[config.mk]
export PLATFORM = ihp-sg13g2
export DESIGN_NAME = hazard_controller
export DESIGN_NICKNAME = d
export VERILOG_FILES = /design/src/rtl/hazard_controller.sv
export SDC_FILE = /design/constraint.sdc
export NUM_CORES = 1
export LEC_CHECK = 0
export BUFFER_PORTS_ARGS = -buffer_cell sg13g2_buf_2
export CORE_MARGIN = 25
export CORE_UTILIZATION = 45
export DETAILED_ROUTE_END_ITERATION = 16
export PLACE_DENSITY = 0.79
export SLEW_MARGIN = 20
export SYNTH_ARGS = -nofsm -noshare
export SYNTH_HDL_FRONTEND = slang
export SYNTH_SLANG_ARGS = --single-unit
[constraint.sdc]
create_clock -name clk -period 3 [get_ports clk]
set_input_delay 0.6 -clock clk [delete_from_list [all_inputs] [get_ports clk]]
set_output_delay 0.6 -clock clk [all_outputs]
set_load 0.05 [all_outputs]
[src/rtl/hazard_controller.sv]
`default_nettype none
// ============================================================================
// Module   : hazard_controller
// Purpose  : Pipeline hazard unit for a 5-stage in-order core. Detects
//            load-use and memory-wait hazards, services taken branches with
//            flushes, and selects ALU operand forwarding paths.
// Build    : HAZARD_FORWARDING_EN defined   -> EX/ME and ME/WB forwarding on;
//                                              only loads in ID/EX stall decode.
//            HAZARD_FORWARDING_EN undefined -> forward selects tied to 00;
//                                              any ID/EX or EX/ME producer of a
//                                              decode source stalls decode.
// Ports    : clk, reset (async, active low)
//            id_rs/id_rt                     - IF/ID source registers
//            id_ex_mem_read/_reg_write/_write_reg - ID/EX producer
//            ex_rs/ex_rt                     - ID/EX source registers
//            ex_me_reg_write/_write_reg      - EX/ME producer
//            me_wb_reg_write/_write_reg      - ME/WB producer
//            mem_access/mem_ready            - data memory handshake
//            branch_taken                    - EX/ME branch resolves taken
//            pc_write, if_id_write, if_id_flush, id_ex_flush, ex_me_flush,
//            pipe_hold                       - stall/flush controls (comb)
//            forward_a/forward_b             - 00 RF, 01 ME/WB, 10 EX/ME
//            state (RUN/STALL/MEM_WAIT), stall_count (saturating, 16 bit)
// Revision : 1.0 - initial release
// ============================================================================
module hazard_controller (
  input  logic        clk,
  input  logic        reset,
  input  logic [4:0]  id_rs,
  input  logic [4:0]  id_rt,
  input  logic        id_ex_mem_read,
  input  logic        id_ex_reg_write,
  input  logic [4:0]  id_ex_write_reg,
  input  logic [4:0]  ex_rs,
  input  logic [4:0]  ex_rt,
  input  logic        ex_me_reg_write,
  input  logic [4:0]  ex_me_write_reg,
  input  logic        me_wb_reg_write,
  input  logic [4:0]  me_wb_write_reg,
  input  logic        mem_access,
  input  logic        mem_ready,
  input  logic        branch_taken,
  output logic        pc_write,
  output logic        if_id_write,
  output logic        if_id_flush,
  output logic        id_ex_flush,
  output logic        ex_me_flush,
  output logic        pipe_hold,
  output logic [1:0]  forward_a,
  output logic [1:0]  forward_b,
  output logic [1:0]  state,
  output logic [15:0] stall_count
);

  typedef enum logic [1:0] {
    RUN      = 2'b00,
    STALL    = 2'b01,
    MEM_WAIT = 2'b10
  } state_t;

  state_t      state_q, state_d;
  logic [15:0] stall_count_q, stall_count_d;

  logic w_mem_stall;
  logic w_load_use;

  // Register 0 is hard-wired zero, so a write to it never creates a hazard.
  function automatic logic prod_match(input logic       we,
                                      input logic [4:0] dst,
                                      input logic [4:0] src);
    return we && (dst != 5'd0) && (dst == src);
  endfunction

  assign w_mem_stall = mem_access & ~mem_ready;

`ifdef HAZARD_FORWARDING_EN
  logic [1:0] w_fwd_a, w_fwd_b;

  // Only a load cannot be forwarded in time for the next instruction's EX.
  assign w_load_use = id_ex_mem_read &
                      (prod_match(id_ex_reg_write, id_ex_write_reg, id_rs) |
                       prod_match(id_ex_reg_write, id_ex_write_reg, id_rt));

  // EX/ME is the younger producer, so it is checked last and wins.
  always_comb begin
    w_fwd_a = 2'b00;
    w_fwd_b = 2'b00;
    if (prod_match(me_wb_reg_write, me_wb_write_reg, ex_rs)) w_fwd_a = 2'b01;
    if (prod_match(ex_me_reg_write, ex_me_write_reg, ex_rs)) w_fwd_a = 2'b10;
    if (prod_match(me_wb_reg_write, me_wb_write_reg, ex_rt)) w_fwd_b = 2'b01;
    if (prod_match(ex_me_reg_write, ex_me_write_reg, ex_rt)) w_fwd_b = 2'b10;
  end

  assign forward_a = (pipe_hold || !reset) ? 2'b00 : w_fwd_a;
  assign forward_b = (pipe_hold || !reset) ? 2'b00 : w_fwd_b;
`else
  logic w_unused_fwd;

  // Without bypassing, decode waits until the producer has reached ME/WB
  // (register file written first half, read second half).
  assign w_load_use = prod_match(id_ex_reg_write, id_ex_write_reg, id_rs) |
                      prod_match(id_ex_reg_write, id_ex_write_reg, id_rt) |
                      prod_match(ex_me_reg_write, ex_me_write_reg, id_rs) |
                      prod_match(ex_me_reg_write, ex_me_write_reg, id_rt);

  assign forward_a = 2'b00;
  assign forward_b = 2'b00;

  assign w_unused_fwd = ^{ex_rs, ex_rt, me_wb_reg_write, me_wb_write_reg,
                          id_ex_mem_read};
`endif

  // Control outputs and next state; priority mem_stall > branch > load_use.
  always_comb begin
    pc_write    = 1'b1;
    if_id_write = 1'b1;
    if_id_flush = 1'b0;
    id_ex_flush = 1'b0;
    ex_me_flush = 1'b0;
    pipe_hold   = 1'b0;
    state_d     = RUN;

    case (state_q)
      MEM_WAIT: begin
        if (!mem_ready) begin
          pc_write    = 1'b0;
          if_id_write = 1'b0;
          pipe_hold   = 1'b1;
          state_d     = MEM_WAIT;
        end else if (branch_taken) begin
          if_id_flush = 1'b1;
          id_ex_flush = 1'b1;
          ex_me_flush = 1'b1;
        end
      end
      default: begin  // RUN and STALL share the same decision tree
        if (w_mem_stall) begin
          pc_write    = 1'b0;
          if_id_write = 1'b0;
          pipe_hold   = 1'b1;
          state_d     = MEM_WAIT;
        end else if (branch_taken) begin
          // Redirect discards any pending load-use on the wrong path.
          if_id_flush = 1'b1;
          id_ex_flush = 1'b1;
          ex_me_flush = 1'b1;
        end else if (w_load_use) begin
          pc_write    = 1'b0;
          if_id_write = 1'b0;
          id_ex_flush = 1'b1;
          state_d     = STALL;
        end
      end
    endcase

    // In reset the pipeline is frozen and every stage register is flushed.
    if (!reset) begin
      pc_write    = 1'b0;
      if_id_write = 1'b0;
      if_id_flush = 1'b1;
      id_ex_flush = 1'b1;
      ex_me_flush = 1'b1;
      pipe_hold   = 1'b0;
      state_d     = RUN;
    end
  end

  assign stall_count_d = (!pc_write && (stall_count_q != 16'hFFFF)) ?
                         stall_count_q + 16'd1 : stall_count_q;

  always_ff @(posedge clk or negedge reset) begin
    if (!reset) begin
      state_q       <= RUN;
      stall_count_q <= 16'd0;
    end else begin
      state_q       <= state_d;
      stall_count_q <= stall_count_d;
    end
  end

  assign state       = state_q;
  assign stall_count = stall_count_q;

endmodule
`default_nettype wire

**Word-level counts from Yosys, hierarchy flattened**

Cells that the tools add are included.

- Register bits: 18
- Logic and storage cells: 50

- $add $sub $neg: 1
- Equal/unequal tests: 6
- Multiplexer cells: 26
- Bitwise gates (word level): 5
- Reduce and logical (&&, ||, !) cells: 10

Operator list:

| cell | number |
|---|---|
| 1-bit two-way mux | 22 |
| 5-bit equality test | 4 |
| 16-bit by 1-bit adder with 16-bit output (second input constant) | 1 |
| 16-bit != test (second input constant) | 1 |
| 5-bit nonzero test | 2 |
| 2-bit two-way mux | 4 |
| 1-bit logical AND | 7 |
| 1-bit bitwise OR | 3 |
| 2-bit equality test (second input constant) | 1 |
| 1-bit AND | 1 |
| 1-bit zero test | 1 |
| 1-bit inverter | 1 |

**Depth between registers and ports, before layout**

Gate-level depths: netlist of run 1.

- Depth in word-level cells: 13
- Mapped depth: 8

**Worst setup path after synthesis of run 1**

No wires, ideal clock.

- Path type: input-to-output
- From: in id_ex_write_reg[4]
- To: out pc_write
- Data arrival time: 1.547 ns
- Data required time: 2.400 ns
- Slack: 0.853 ns
- Cell stages on the path: 6
- Path through: or4_1 > o21ai_1 > nor4_1 > nor3_2 > buf_8 > buf_1

- Longest elaborated chain between the ends: 11
- Elaborated cells on any way between the ends: 14
- Classes of those cells: 2 x eq/ne; 5 x mux; 3 x bitwise; 4 x reduce/logical

RTL lines:

| what | RTL line | source |
|---|---|---|
| start: declaration | 33 | `input logic [4:0] id_ex_write_reg,` |
| 5-bit nonzero test | 71 | `return we && (dst != 5'd0) && (dst == src);` |
| 1-bit logical AND (2 in series) | 71 |  |
| 1-bit bitwise OR * | 101 | `assign w_load_use = prod_match(id_ex_reg_write, id_ex_write_reg, id_rs) \|` |
| 1-bit bitwise OR * | 102 | `prod_match(id_ex_reg_write, id_ex_write_reg, id_rt) \|` |
| 1-bit bitwise OR * | 103 | `prod_match(ex_me_reg_write, ex_me_write_reg, id_rs) \|` |
| 1-bit two-way mux * (5 in series) | -- |  |
| end: declaration | 43 | `output logic pc_write,` |

Mark *: on every way between the ends. The rest lies on a longest branch, timed or not.

**Worst setup path in the final report of run 1**

- From: in id_ex_write_reg[4]
- To: out pc_write

- Longest elaborated chain between the ends: 11
- Elaborated cells on any way between the ends: 14
- Classes of those cells: 2 x eq/ne; 5 x mux; 3 x bitwise; 4 x reduce/logical

RTL lines:

| what | RTL line | source |
|---|---|---|
| 5-bit nonzero test | 71 |  |
| 1-bit logical AND (2 in series) | 71 |  |
| 1-bit bitwise OR * | 101 |  |
| 1-bit bitwise OR * | 102 |  |
| 1-bit bitwise OR * | 103 |  |
| 1-bit two-way mux * | 147 | `end else if (w_load_use) begin` |
| 1-bit two-way mux * | 142 | `end else if (branch_taken) begin` |
| 1-bit two-way mux * | 137 | `if (w_mem_stall) begin` |
| 1-bit two-way mux * | 123 | `case (state_q)` |
| 1-bit two-way mux * | 157 | `if (!reset) begin` |

Marked as above.

==> results.txt, run 1 <==
The time the final worst path needs with I/O delays and setup is 2.19 ns, and the total via count after detailed routing is 1067. The wire length of the first global-routing pass was 7.61 mm; the post-synthesis sequential element count was 18. Post-CTS repair changed the size of 0 cells. The max-slew headroom at the worst pin is 0.886, and the tapcell count is 0.

The clock-pin slew on the worst setup and hold paths was 0.05 ns; the placeable core area was 0.00470 mm². The run gives 234 as the number of nets in the layout. For the worst setup path, the data arrival time is 1.59 ns. The worst hold path terminates at stall_count[1]. After synthesis, the netlist uses 30 different library cells.

In this run the count of I/O pins placed on the die edge is 72. For the number of clock buffers inserted by TritonCTS, the log shows 5. The critical path required time is 2.40 ns, and the height of the chip is 120 µm.

In this run the power density over the cells is 338 mW/mm². The tools report the reg-to-reg endpoint as stall_count[10]. The floorplan step defined a die boundary enclosing 0.0143 mm².

The multi-input combinational cell area was 0.00115 mm². The flow ran to the end, and the final reports show no timing, DRC or antenna violations. The critical path is of the in2out type. The run gives 0.569 as the weighted congestion at the end of routability-driven global placement. For the number of buffers between clock root and the deepest sink, the log shows 2. The count of filler cells inserted in the layout is 255, and the switching fraction of total power is 0.367. The register area is 882 µm², and the number of cells traversed by the worst hold path is 1. The transition time of the tightest slew-check pin was 0.285 ns; the placed cell area was 0.00262 mm². In this run the critical register-to-register path is launched from stall_count[1]. For the number of max-fanout violations in the final report, the log shows 0.

The utilization of the core after routing was 0.568. For the post-CTS repair timing setup buffer count, the log shows 0. The mean instance size in the synthesized netlist was 16.4 µm².

The fraction of the cycle the final worst path needs was 0.729. The global-route usage over all layers was 0.0495. The startpoint identified for the worst hold timing path is stall_count[1]. Tracing the worst setup path back leads to its startpoint at id_ex_write_reg[4].

The number of buffers inserted by port buffering was 50; the number of optimization iterations in the first detailed-route pass was 4. For the worst-skew pair, the clock arrives at the later sink with an insertion delay of 0.18 ns. The average routed wire per standard cell came out at 26.3 µm. The run gives 0.463 as the starting density of the core.

The library cell with the highest instance count after synthesis was xor2_1. Ranked by instance count, the synthesized netlist is headed by xor2_1, dfrbpq_1, inv_1. The first routing iteration left 53 violations. TritonCTS built the clock tree. Overall routed net length: 5.00 mm. The biggest fanout along the worst timing path works out to 8. Entering global routing, the biggest net connects 9 pins.

Main flop type after synthesis: dfrbpq_1. The number of global-route vias before repair is 1119. The share of total power in combinational logic is 0.389.

The final instance area is 0.00267 mm², and the number of rows created at floorplan is 18. Switching power of the nets: 0.000331 W. Yosys attributes the largest share of cell area to dfrbpq_1, xor2_1, nor3_2. The startpoint class of the critical path was an input pin. The fraction of post-synthesis cell area in the top cell type by area came out at 0.405. The tree is rooted in a buf_2. For the worst flop-to-flop path, the logic depth is 6. The logs give 0 for the post-detailed-route DRC marker count and 0 for the setup-violating endpoint count in the final report. Synthesized cell area: 0.00218 mm². For the clock sink count, the log shows 18. The worst register-to-register path has a setup slack of 1.61 ns.

The tools report the setup TNS after final layout as 0 ns. For the sequential power share, the log shows 0.515. The tools report the fraction of power consumed by the clock network as 0.095. dfrbpq_1 takes more of the synthesized area than any other cell. The number of standard cells after synthesis came out at 133.

Relative to the synthesized area, the layout overhead comes to 22.6%. The H-tree was split into 2 levels. The run gives 0 as the residual antenna-violating net count after detailed routing. The remaining global-route overflow was 0. The analysis attributes to cell leakage a power of 143 nW. The hold violation count in the final report is 0, and the placement-stage worst setup slack is 0.810 ns. Across all setup checks in the final design, the least slack found is 0.813 ns. The tool flagged a number of max-cap violations equal to 0. For this run, the top clock speed supported by timing is 457 MHz. The repair_antennas step left the layout with diodes totalling 0. For the final number of max-transition violations, the log shows 0.

The internal portion of the total power is 0.000572 W. Setup repair after global routing left no endpoint under its margin. The run gives 0.405 as the part of the Yosys area used for sequential elements. The tools report the number of buffers inserted by hold repair at cts as 0. Using the TritonRoute via totals, the vias-per-cell ratio works out to 5.62. Detailed placement ended at an HPWL of 4.37 mm. The floorplan die width is 120 µm.

The number of warnings printed during yosys synthesis was 1; the maximum vdd ir drop was 1.60 mV. The worst setup path is captured at an output port. On the final layout, the worst clock skew is 0.00520 ns.

The path class of the tightest hold or removal check is reg2reg. Share of cells above drive strength 1: 0.368. The tools report the initial antenna violation count as 0.
through the flow:
step           hold WS (ns)  instances  total power (W)
2_1_floorplan         0.414        136         0.000712
3_3_place_gp          0.277        183         0.000812
3_5_place_dp          0.296        183         0.000825
4_1_cts               0.312        190         0.000910
5_1_grt               0.326        190         0.000948
6_report              0.311        190         0.000903
final cells by class:
class	instances	area share
timing repair buffer	54	0.181
multi-input combinational	94	0.431
tie	4	0.0109
clock inverter	2	0.00407
clock buffer	5	0.0170
inverter	13	0.0265
sequential	18	0.330
flip-flops by register name (all words and copies together) (netlist names):
register and count:
state 2, stall_count 16
per-layer routing:
metal | GRT usage | wire [µm]
Metal2 | 0.123 | 2610
Metal3 | 0.0800 | 2310
Metal4 | 0 | 79
Metal5 | 0 | 0
worst max-delay path: stages:
cell,delay (ns)
buf_2,0.07
or4_1,0.21
o21ai_1,0.13
nor4_1,0.08
nor3_2,0.26
buf_2,0.23
power groups by stage:
stage / clock, W / sequential, W / combinational, W
2_1_floorplan: 0 / 0.000588 / 0.000124
3_3_place_gp: 0 / 0.000466 / 0.000346
3_5_place_dp: 0 / 0.000470 / 0.000355
4_1_cts: 0.0000887 / 0.000465 / 0.000356
5_1_grt: 0.0000968 / 0.000474 / 0.000377
6_report: 0.0000860 / 0.000465 / 0.000352
cell usage in the layout (no fill, tap or decap), types with 4 or more instances in the layout:
cell type,instances
nor2_1,8
buf_1,4
nor3_2,11
nand2_1,5
xor2_1,23
nand2b_1,5
inv_1,15
buf_2,55
tielo,4
xnor2_1,6
a22oi_1,5
dfrbpq_1,18
or2_1,4
o21ai_1,4
nor4_1,4
cell families after synthesis:
| family | Yosys count | share of synthesized area |
|---|---|---|
| compound gates | 12 | 0.0574 |
| xor+xnor | 29 | 0.193 |
| buf+inv | 20 | 0.0633 |
| flops | 18 | 0.405 |
| mux | 2 | 0.0167 |
| other cells | 1 | 0.00333 |
| simple gates | 51 | 0.261 |
worst max-delay path by stage:
| stage | end | cells past startpoint |
|---|---|---|
| 4_1_cts | if_id_write | 6 |
| 2_1_floorplan | pc_write | 6 |
| 3_5_place_dp | if_id_write | 6 |
| 3_3_place_gp | pc_write | 6 |
| 6_report | pc_write | 6 |
| 5_1_grt | if_id_write | 6 |
No activity file was read; power rests on OpenSTA's default activity.
==> inputs of run 2 (changes only) <==
ABC_AREA = 1   (was unset)
CORE_UTILIZATION = 44   (was 45)
PLACE_DENSITY = 0.78   (was 0.79)
clock period = 1.8 ns   (was 3 ns; I/O delays follow)
==> results.txt, run 2 <==
The utilization of the core after routing was 0.567 (was 0.568). Post-detailed-route DRC marker count: 0 (unchanged). The number of buffers inserted by port buffering was 50 (unchanged). The tools report the maximum vdd ir drop as 4.20 mV (was 1.60 mV). Most used cells in the layout excluding fill and tap cells: buf_2, nand2_1, inv_1 (was buf_2, xor2_1, dfrbpq_1). The number of H-tree levels came out at 2 (unchanged). The worst hold margin came out at 0.302 ns (was 0.311 ns). The count of filler cells inserted in the layout was 328 (was 255). Critical path required time: 1.87 ns (was 2.40 ns). The overall routed net length came out at 5.09 mm (was 5.00 mm). The synthesized cell area is 0.00239 mm² (was 0.00218 mm²). The category of the worst setup path capture point is a flop (was an output port).

The placeable core area was 0.00524 mm² (was 0.00470 mm²); the clock sink count was 18 (unchanged). The run gives 0.538 (was 0.569) as the weighted congestion at the end of routability-driven global placement. Startpoint class of the critical path: a flop (was an input pin). The number of nets in the layout is 287 (was 234). The run gives 0 (unchanged) as the number of cells upsized or downsized after cts.

Most frequent standard cell in the layout excluding fill and tap cells: buf_2 (unchanged). The library cell with the highest instance count after synthesis is nand2_1 (was xor2_1). For the number of optimization iterations in the first detailed-route pass, the log shows 4 (unchanged). The starting density of the core is 0.455 (was 0.463).

For the global-route usage over all layers, the log shows 0.0456 (was 0.0495). The logs give 72 (unchanged) for the number of top-level pins and 0.00132 mm² (was 0.00115 mm²) for the multi-input combinational cell area. The delay of the slowest cell on the worst path was 0.22 ns (was 0.26 ns). The setup-violating endpoint count in the final report came out at 0 (unchanged). The main flop type after synthesis is dfrbpq_1 (unchanged).

The number of flip-flops in the largest register is 16 (unchanged), and the initial antenna violation count is 0 (unchanged). The number of clock buffers inserted by TritonCTS is 5 (unchanged). The power density over the cells works out to 416 mW/mm² (was 338 mW/mm²).

The fraction of post-synthesis cell area in the top cell type by area is 0.370 (was 0.405), and the clock-pin slew on the worst setup and hold paths is 0.04 ns (was 0.05 ns). The highest achievable clock rate was 625 MHz. Cells along the critical path: nand2_2, nor3_2, nand4_1, nor3_2, nand3_1, nor3_2, nand3_1, buf_1, buf_1, nand3_1, nand2_1 (was buf_2, or4_1, o21ai_1, nor4_1, nor3_2, buf_2). For the setup TNS after final layout, the log shows 0 ns (unchanged). The number of distinct library cell variants in the gate-level netlist after synthesis is 19 (was 30). The tools report the part of the Yosys area used for sequential elements as 0.370 (was 0.405). The fraction of the cycle the final worst path needs was 0.889; the average routed wire per standard cell was 20.9 µm (was 26.3 µm). For the number of warnings printed during yosys synthesis, the log shows 1 (unchanged). The final instance area was 0.00297 mm² (was 0.00267 mm²); the post-CTS repair timing setup buffer count was 0 (unchanged).

Number of buffers inserted by hold repair at cts: 0 (unchanged). The tools report the maximum number of pins on one net before global-route repair as 9 (unchanged). The critical path arrival was 1.67 ns (was 1.59 ns). Most frequent cells after synthesis: nand2_1, nand3_1, dfrbpq_1, inv_1 (was xor2_1, dfrbpq_1, inv_1).

The overall die area is 0.0153 mm² (was 0.0143 mm²). The floorplan die width was 124 µm (was 120 µm); the time the final worst path needs with I/O delays and setup was 1.60 ns. The mean instance size in the synthesized netlist is 13.3 µm² (was 16.4 µm²). Max-slew headroom at the worst pin: 0.917 (was 0.886).

The final number of max-transition violations was 0 (unchanged). The tools report the cell at the root of the clock tree as buf_4 (was buf_2). The tools report the latest clock arrival within the worst-skew pair as 0.18 ns (about the same). The number of buffers between clock root and the deepest sink came out at 2 (unchanged).

The total via count after detailed routing was 1173 (was 1067). Critical path start-end classification: reg2reg (was in2out). The logs give 0.00347 ns (was 0.00520 ns) for the final clock skew and 4.44 mm (was 4.37 mm) for the post-detailed-placement half-perimeter wirelength.

The hold violation count in the final report was 0 (unchanged); the post-synthesis sequential element count was 18 (unchanged). The dominant cell type by area after synthesis is dfrbpq_1 (unchanged). The wire length of the first global-routing pass came out at 7.92 mm (was 7.61 mm).

For the number of antenna diodes, the log shows 0 (unchanged). The height of the chip is 124 µm (was 120 µm), and the number of standard cells after synthesis is 180 (was 133). Average vias per placed instance: 4.83 (was 5.62). Biggest fanout along the worst timing path: 8 (unchanged). The transition time of the tightest slew-check pin was 0.207 ns (was 0.285 ns). TritonCTS built the clock tree. The number of global-route vias before repair was 1271 (was 1119).

The number of max-fanout violations in the final report came out at 0 (unchanged). The share of cells above drive strength 1 is 0.309 (was 0.368), and the reported leakage power is 152 nW (was 143 nW). The area overhead of the layout relative to synthesis was 24.6% (was 22.6%). The number of DRC markers in iteration 0 was 48 (was 53). Setup repair after global routing left no endpoint under its margin. The cell with the largest stage delay on the worst path is dfrbpq_2 (was nor3_2).

The kind of path behind the tightest hold check was reg2reg (unchanged). The run gives 0 (unchanged) as the max capacitance violation total. The number of rows created at floorplan came out at 19 (was 18). For the placed cell area, the log shows 0.00289 mm² (was 0.00262 mm²). The register area came out at 889 µm² (was 882 µm²). The flow ran to the end, and the final reports show no timing, DRC or antenna violations. The tapcell count is 0 (unchanged). The run gives 0 (unchanged) as the residual antenna-violating net count after detailed routing.

Synth top area cells: dfrbpq_1, nand2_1, xnor2_1 (was dfrbpq_1, xor2_1, nor3_2). The tools report the remaining global-route overflow as 0 (unchanged).
run 2: cell types whose count changed in the layout (fill, tap and decap cells not counted), moves of 6 or more:
cell	before	now
nand2_1	5	35
nand3_1	1	19
nor2_1	8	16
xnor2_1	6	16
nand2_2	1	12
buf_1	4	11
a21oi_1	1	7
xor2_1	23	11
nor3_2	11	3
run 2: cells by family after synthesis:
| logic type | share of synthesized area |
|---|---|
| and+or+nand+nor | 0.349 |
| xor gates and xnor gates | 0.164 |
| buffers and inverters | 0.0760 |
| DFF | 0.370 |
| AOI/OAI and AO/OA | 0.0380 |
| other | 0.00304 |
run 2: layout make-up:
type / count / area share
clock inverters: 2 / 0.00366
clock buffers: 5 / 0.0244
inverters: 18 / 0.0330
flip-flops and latches: 18 / 0.299
tie cells: 4 / 0.00977
repair buffers: 62 / 0.187
multi-input cells: 134 / 0.443
run 2: power by group:
part	switching [W]	total [W]	internal [W]
combinational	0.000235	0.000366	0.000131
sequential	0.0000501	0.000677	0.000627
clock	0.0000864	0.000192	0.000105
run 2: through the flow:
| step | total power, W | setup WS (ns) | std cells |
|---|---|---|---|
| floorplan | 0.000935 | 0.00473 | 183 |
| global placement | 0.00104 | 0.181 | 236 |
| detailed placement | 0.00105 | 0.159 | 236 |
| CTS | 0.00125 | 0.191 | 243 |
| global route | 0.00130 | 0.0335 | 243 |
| finish | 0.00124 | 0.199 | 243 |
run 2: path summary, 6_finish.rpt:
path                                 from  slack (ns)              end  cells after the start
min in group asynchronous           reset        0.39   stall_count[2]                      1
setup / recovery           stall_count[0]        0.20  stall_count[10]                     11
hold reg to reg            stall_count[3]        0.30   stall_count[3]                      2
setup reg to reg           stall_count[0]        0.20  stall_count[10]                     11
max in group asynchronous           reset        1.13   stall_count[6]                      2
hold / removal             stall_count[3]        0.30   stall_count[3]                      2
run 2: critical path: cells and delay by family (launching register included):
family | cells | cell delay (ns)
AND/OR/NAND/NOR | 9 | 0.95
buffers and inverters | 2 | 0.31
flip-flops | 1 | 0.22
run 2: metal layers:
metal   vias up  GRT usage  wire length (µm)
Metal4        0          0                33
Metal2      472      0.110              2840
Metal1      695          -                 -
Metal5        -          0                 0
Metal3        6     0.0759              2220
==> inputs of run 3 (changes only) <==
GPL_TIMING_DRIVEN = 0   (was unset)
SLEW_MARGIN = unset   (was 20)
==> results.txt, run 3 (synthesis gave the netlist of run 2 again) <==
The fraction of the cycle the final worst path needs came out at 0.907 (was 0.889). The switching power of the nets was 0.000382 W (was 0.000371 W); the transition time of the tightest slew-check pin was 0.240 ns (was 0.207 ns). The run gives 18 (unchanged) as the clock sink count. The number of flip-flops in the largest register is 16 (unchanged). The tapcell count is 0 (unchanged), and the internal cell power is 0.000878 W (was 0.000863 W).

The minimum setup slack among reg-to-reg paths came out at 0.18 ns (was 0.20 ns). The tools report the category of the worst setup path capture point as an output port (was a flop). The cell class contributing the biggest share of worst-path delay is simple AND/OR/NAND/NOR gates (unchanged). The run gives 2 (unchanged) as the number of H-tree levels. The logs give 0 (unchanged) for the remaining global-route overflow and 5.44 mm (was 5.09 mm) for the overall routed net length.

The power density over the cells is 401 mW/mm² (was 416 mW/mm²), and the number of antenna diodes is 0 (unchanged). The max capacitance violation total was 0 (unchanged). The final instance count without filler cells is 261 (was 243), and the average vias per placed instance is 4.85 (was 4.83).

The logs give 1265 (was 1173) for the total via count after detailed routing and 72 (unchanged) for the number of top-level pins. The final instance area is 0.00314 mm² (was 0.00297 mm²). The tools report the number of buffers inserted by hold repair at cts as 0 (unchanged).

The most prevalent standard cell on the critical path is nand2_1. The run gives 0 (unchanged) as the final number of max-transition violations. Placeable core area: 0.00524 mm² (unchanged).

The number of rows created at floorplan is 19 (unchanged). Clock-pin slew on the worst setup and hold paths: 0.04 ns (about the same). The run gives 0.00291 mm² (was 0.00289 mm²) as the placed cell area. The number of buffer and inverter instances along the worst setup path works out to 4 (was 2). The flow ran to the end, and the final reports show no timing, DRC or antenna violations. Setup repair after global routing left no endpoint under its margin. The final clock skew is 0.00582 ns (was 0.00347 ns), and the number of buffers inserted by port buffering is 50 (unchanged).

The most frequent standard cell in the layout excluding fill and tap cells is buf_2 (unchanged). Critical path launch point: ex_me_write_reg[0] (was stall_count[0]). The sequential power share is 0.537 (was 0.548).

End of the worst hold path: stall_count[3] (unchanged). TritonCTS built the clock tree. The critical path arrival came out at 1.27 ns (was 1.67 ns).

The number of cells traversed by the worst register-to-register path came out at 13 (was 11). The total placed cells including tap cells is 239 (was 236). The cell at the root of the clock tree was buf_4 (unchanged). The tools report the starting density of the core as 0.455 (unchanged). Reg-to-reg endpoint: stall_count[0] (was stall_count[10]). The tools report the number of DRC markers in iteration 0 as 75 (was 48). The residual antenna-violating net count after detailed routing was 0 (unchanged). Cell with the largest stage delay on the worst path: buf_2 (was dfrbpq_2). The beginning of the worst register-to-register path is stall_count[0] (unchanged).

Number of clock buffers inserted by TritonCTS: 5 (unchanged). The overall die area was 0.0153 mm² (unchanged). The time the final worst path needs with I/O delays and setup works out to 1.63 ns (was 1.60 ns). Latest clock arrival within the worst-skew pair: 0.18 ns (about the same). The kind of path behind the tightest hold check is reg2reg (unchanged). The maximum vdd ir drop is 7.65 mV (was 4.20 mV), and the area overhead of the layout relative to synthesis is 31.7% (was 24.6%). The post-detailed-placement half-perimeter wirelength came out at 4.52 mm (was 4.44 mm).

The fraction of power consumed by the clock network is 0.153 (was 0.155). The run gives 0 (unchanged) as the setup-violating endpoint count in the final report. The critical path start-end classification is in2out (was reg2reg). The start point of the worst hold path was stall_count[3] (unchanged). Most used cells in the layout excluding fill and tap cells: buf_2, nand2_1, buf_1 (was buf_2, nand2_1, inv_1).

The reported leakage power came out at 148 nW (was 152 nW). The tools report the number of global-route vias before repair as 1294 (was 1271). Cells along the critical path: buf_2, xnor2_1, nand2_1, nor2_1, nand2_1, nand2_1, nand2_1, nand2_1, nand2_1, nand2_2, inv_1, buf_1, buf_2 (was nand2_2, nor3_2, nand4_1, nor3_2, nand3_1, nor3_2, nand3_1, buf_1, buf_1, nand3_1, nand2_1). The number of buffers between clock root and the deepest sink was 2 (unchanged).

Floorplan die width: 124 µm (unchanged). The run gives 0 (unchanged) as the hold violation count in the final report. The wire length of the first global-routing pass came out at 8.54 mm (was 7.92 mm). The number of optimization iterations in the first detailed-route pass is 4 (unchanged), and the number of max-fanout violations in the final report is 0 (unchanged). The logs give 0 (unchanged) for the post-detailed-route DRC marker count and 0.0486 (was 0.0456) for the global-route usage over all layers. The critical path required time was 1.44 ns (was 1.87 ns); the height of the chip was 124 µm (unchanged).

The run gives 9 (unchanged) as the maximum number of pins on one net before global-route repair. The average routed wire per standard cell is 20.8 µm (was 20.9 µm), and the max-slew headroom at the worst pin is 0.904 (was 0.917). The number of cells traversed by the worst hold path works out to 2 (unchanged).

The share of total power in combinational logic came out at 0.310 (was 0.297). The share of cells above drive strength 1 was 0.314 (was 0.309); the delay of the slowest cell on the worst path was 0.13 ns (was 0.22 ns). The weighted congestion at the end of routability-driven global placement came out at 0.539 (was 0.538). The highest achievable clock rate is 613 MHz (was 625 MHz).

Startpoint class of the critical path: an input pin (was a flop). The worst hold margin was 0.298 ns (was 0.302 ns); the number of nets in the layout was 305 (was 287). For the initial antenna violation count, the log shows 0 (unchanged). The switching fraction of total power is 0.304 (was 0.301). The biggest fanout along the worst timing path came out at 7 (was 8).
==> run 3: cell count changes in the layout (fill, tap and decap cells not counted), sizes merged <==
cell	before	now
buf	67	85
==> run 3: per-layer routing <==
| layer | part of all wire | up-vias | wire (µm) | track usage |
|---|---|---|---|---|
| Metal3 | 0.45 | 12 | 2430 | 0.0805 |
| Metal2 | 0.55 | 521 | 2980 | 0.118 |
| Metal1 | - | 732 | - | - |
| Metal4 | 0.0059 | 0 | 32 | 0 |
| Metal5 | 0 | - | 0 | 0 |
==> run 3: final cells by class <==
cell class	count	area [µm²]
Buffer	9	83.5
Sequential cell	18	889
Multi-Input combinational cell	134	1320
Inverter	18	98.0
Clock inverter	2	10.9
Fill cell	292	2100
Tie cell	4	29.0
Clock buffer	5	72.6
Timing Repair Buffer	71	640
==> run 3: metrics by stage <==
| step | util | TNS (ns) | power [W] | worst slack (ns) |
|---|---|---|---|---|
| after detailed placement | 0.556 | -5.31 | 0.00106 | -0.510 |
| after global placement | 0.547 | -1.82 | 0.00105 | -0.161 |
| after floorplan | - | 0 | 0.000935 | 0.00473 |
| after CTS | 0.583 | 0 | 0.00125 | 0.0489 |
| after global routing | 0.600 | 0 | 0.00132 | 0.00625 |
| final | 0.600 | 0 | 0.00126 | 0.168 |
==> run 3: repair_timing <==
action,4_1_cts,5_1_grt
setup buffers,7,8
setup endpoints to repair,17,11
gates resized for setup,4,5
endpoints found under the hold margin,0,0
pin swaps,6,5
==> run 3: worst max path at each step <==
stage / endpoint / slack [ns] / cells past startpoint
CTS: stall_count[0] / 0.05 / 13
global placement: stall_count[11] / -0.16 / 11
floorplan: stall_count[9] / 0.005 / 11
detailed placement: stall_count[0] / -0.51 / 12
global route: stall_count[0] / 0.006 / 13
finish: pc_write / 0.17 / 13
==> run 3: worst min-delay path, delay by kind of cell, from the launching register on <==
kind             cells  cell delay [ns]
AND/OR/NAND/NOR      2             0.08
flip-flops           1             0.19
==> run 3: power by group through the flow <==
stage	logic, W	registers, W	clock network [W]
after global placement	0.000365	0.000681	0
after global routing	0.000422	0.000681	0.000215
final	0.000391	0.000677	0.000193
after floorplan	0.000160	0.000775	0
after detailed placement	0.000373	0.000683	0
after CTS	0.000376	0.000677	0.000201
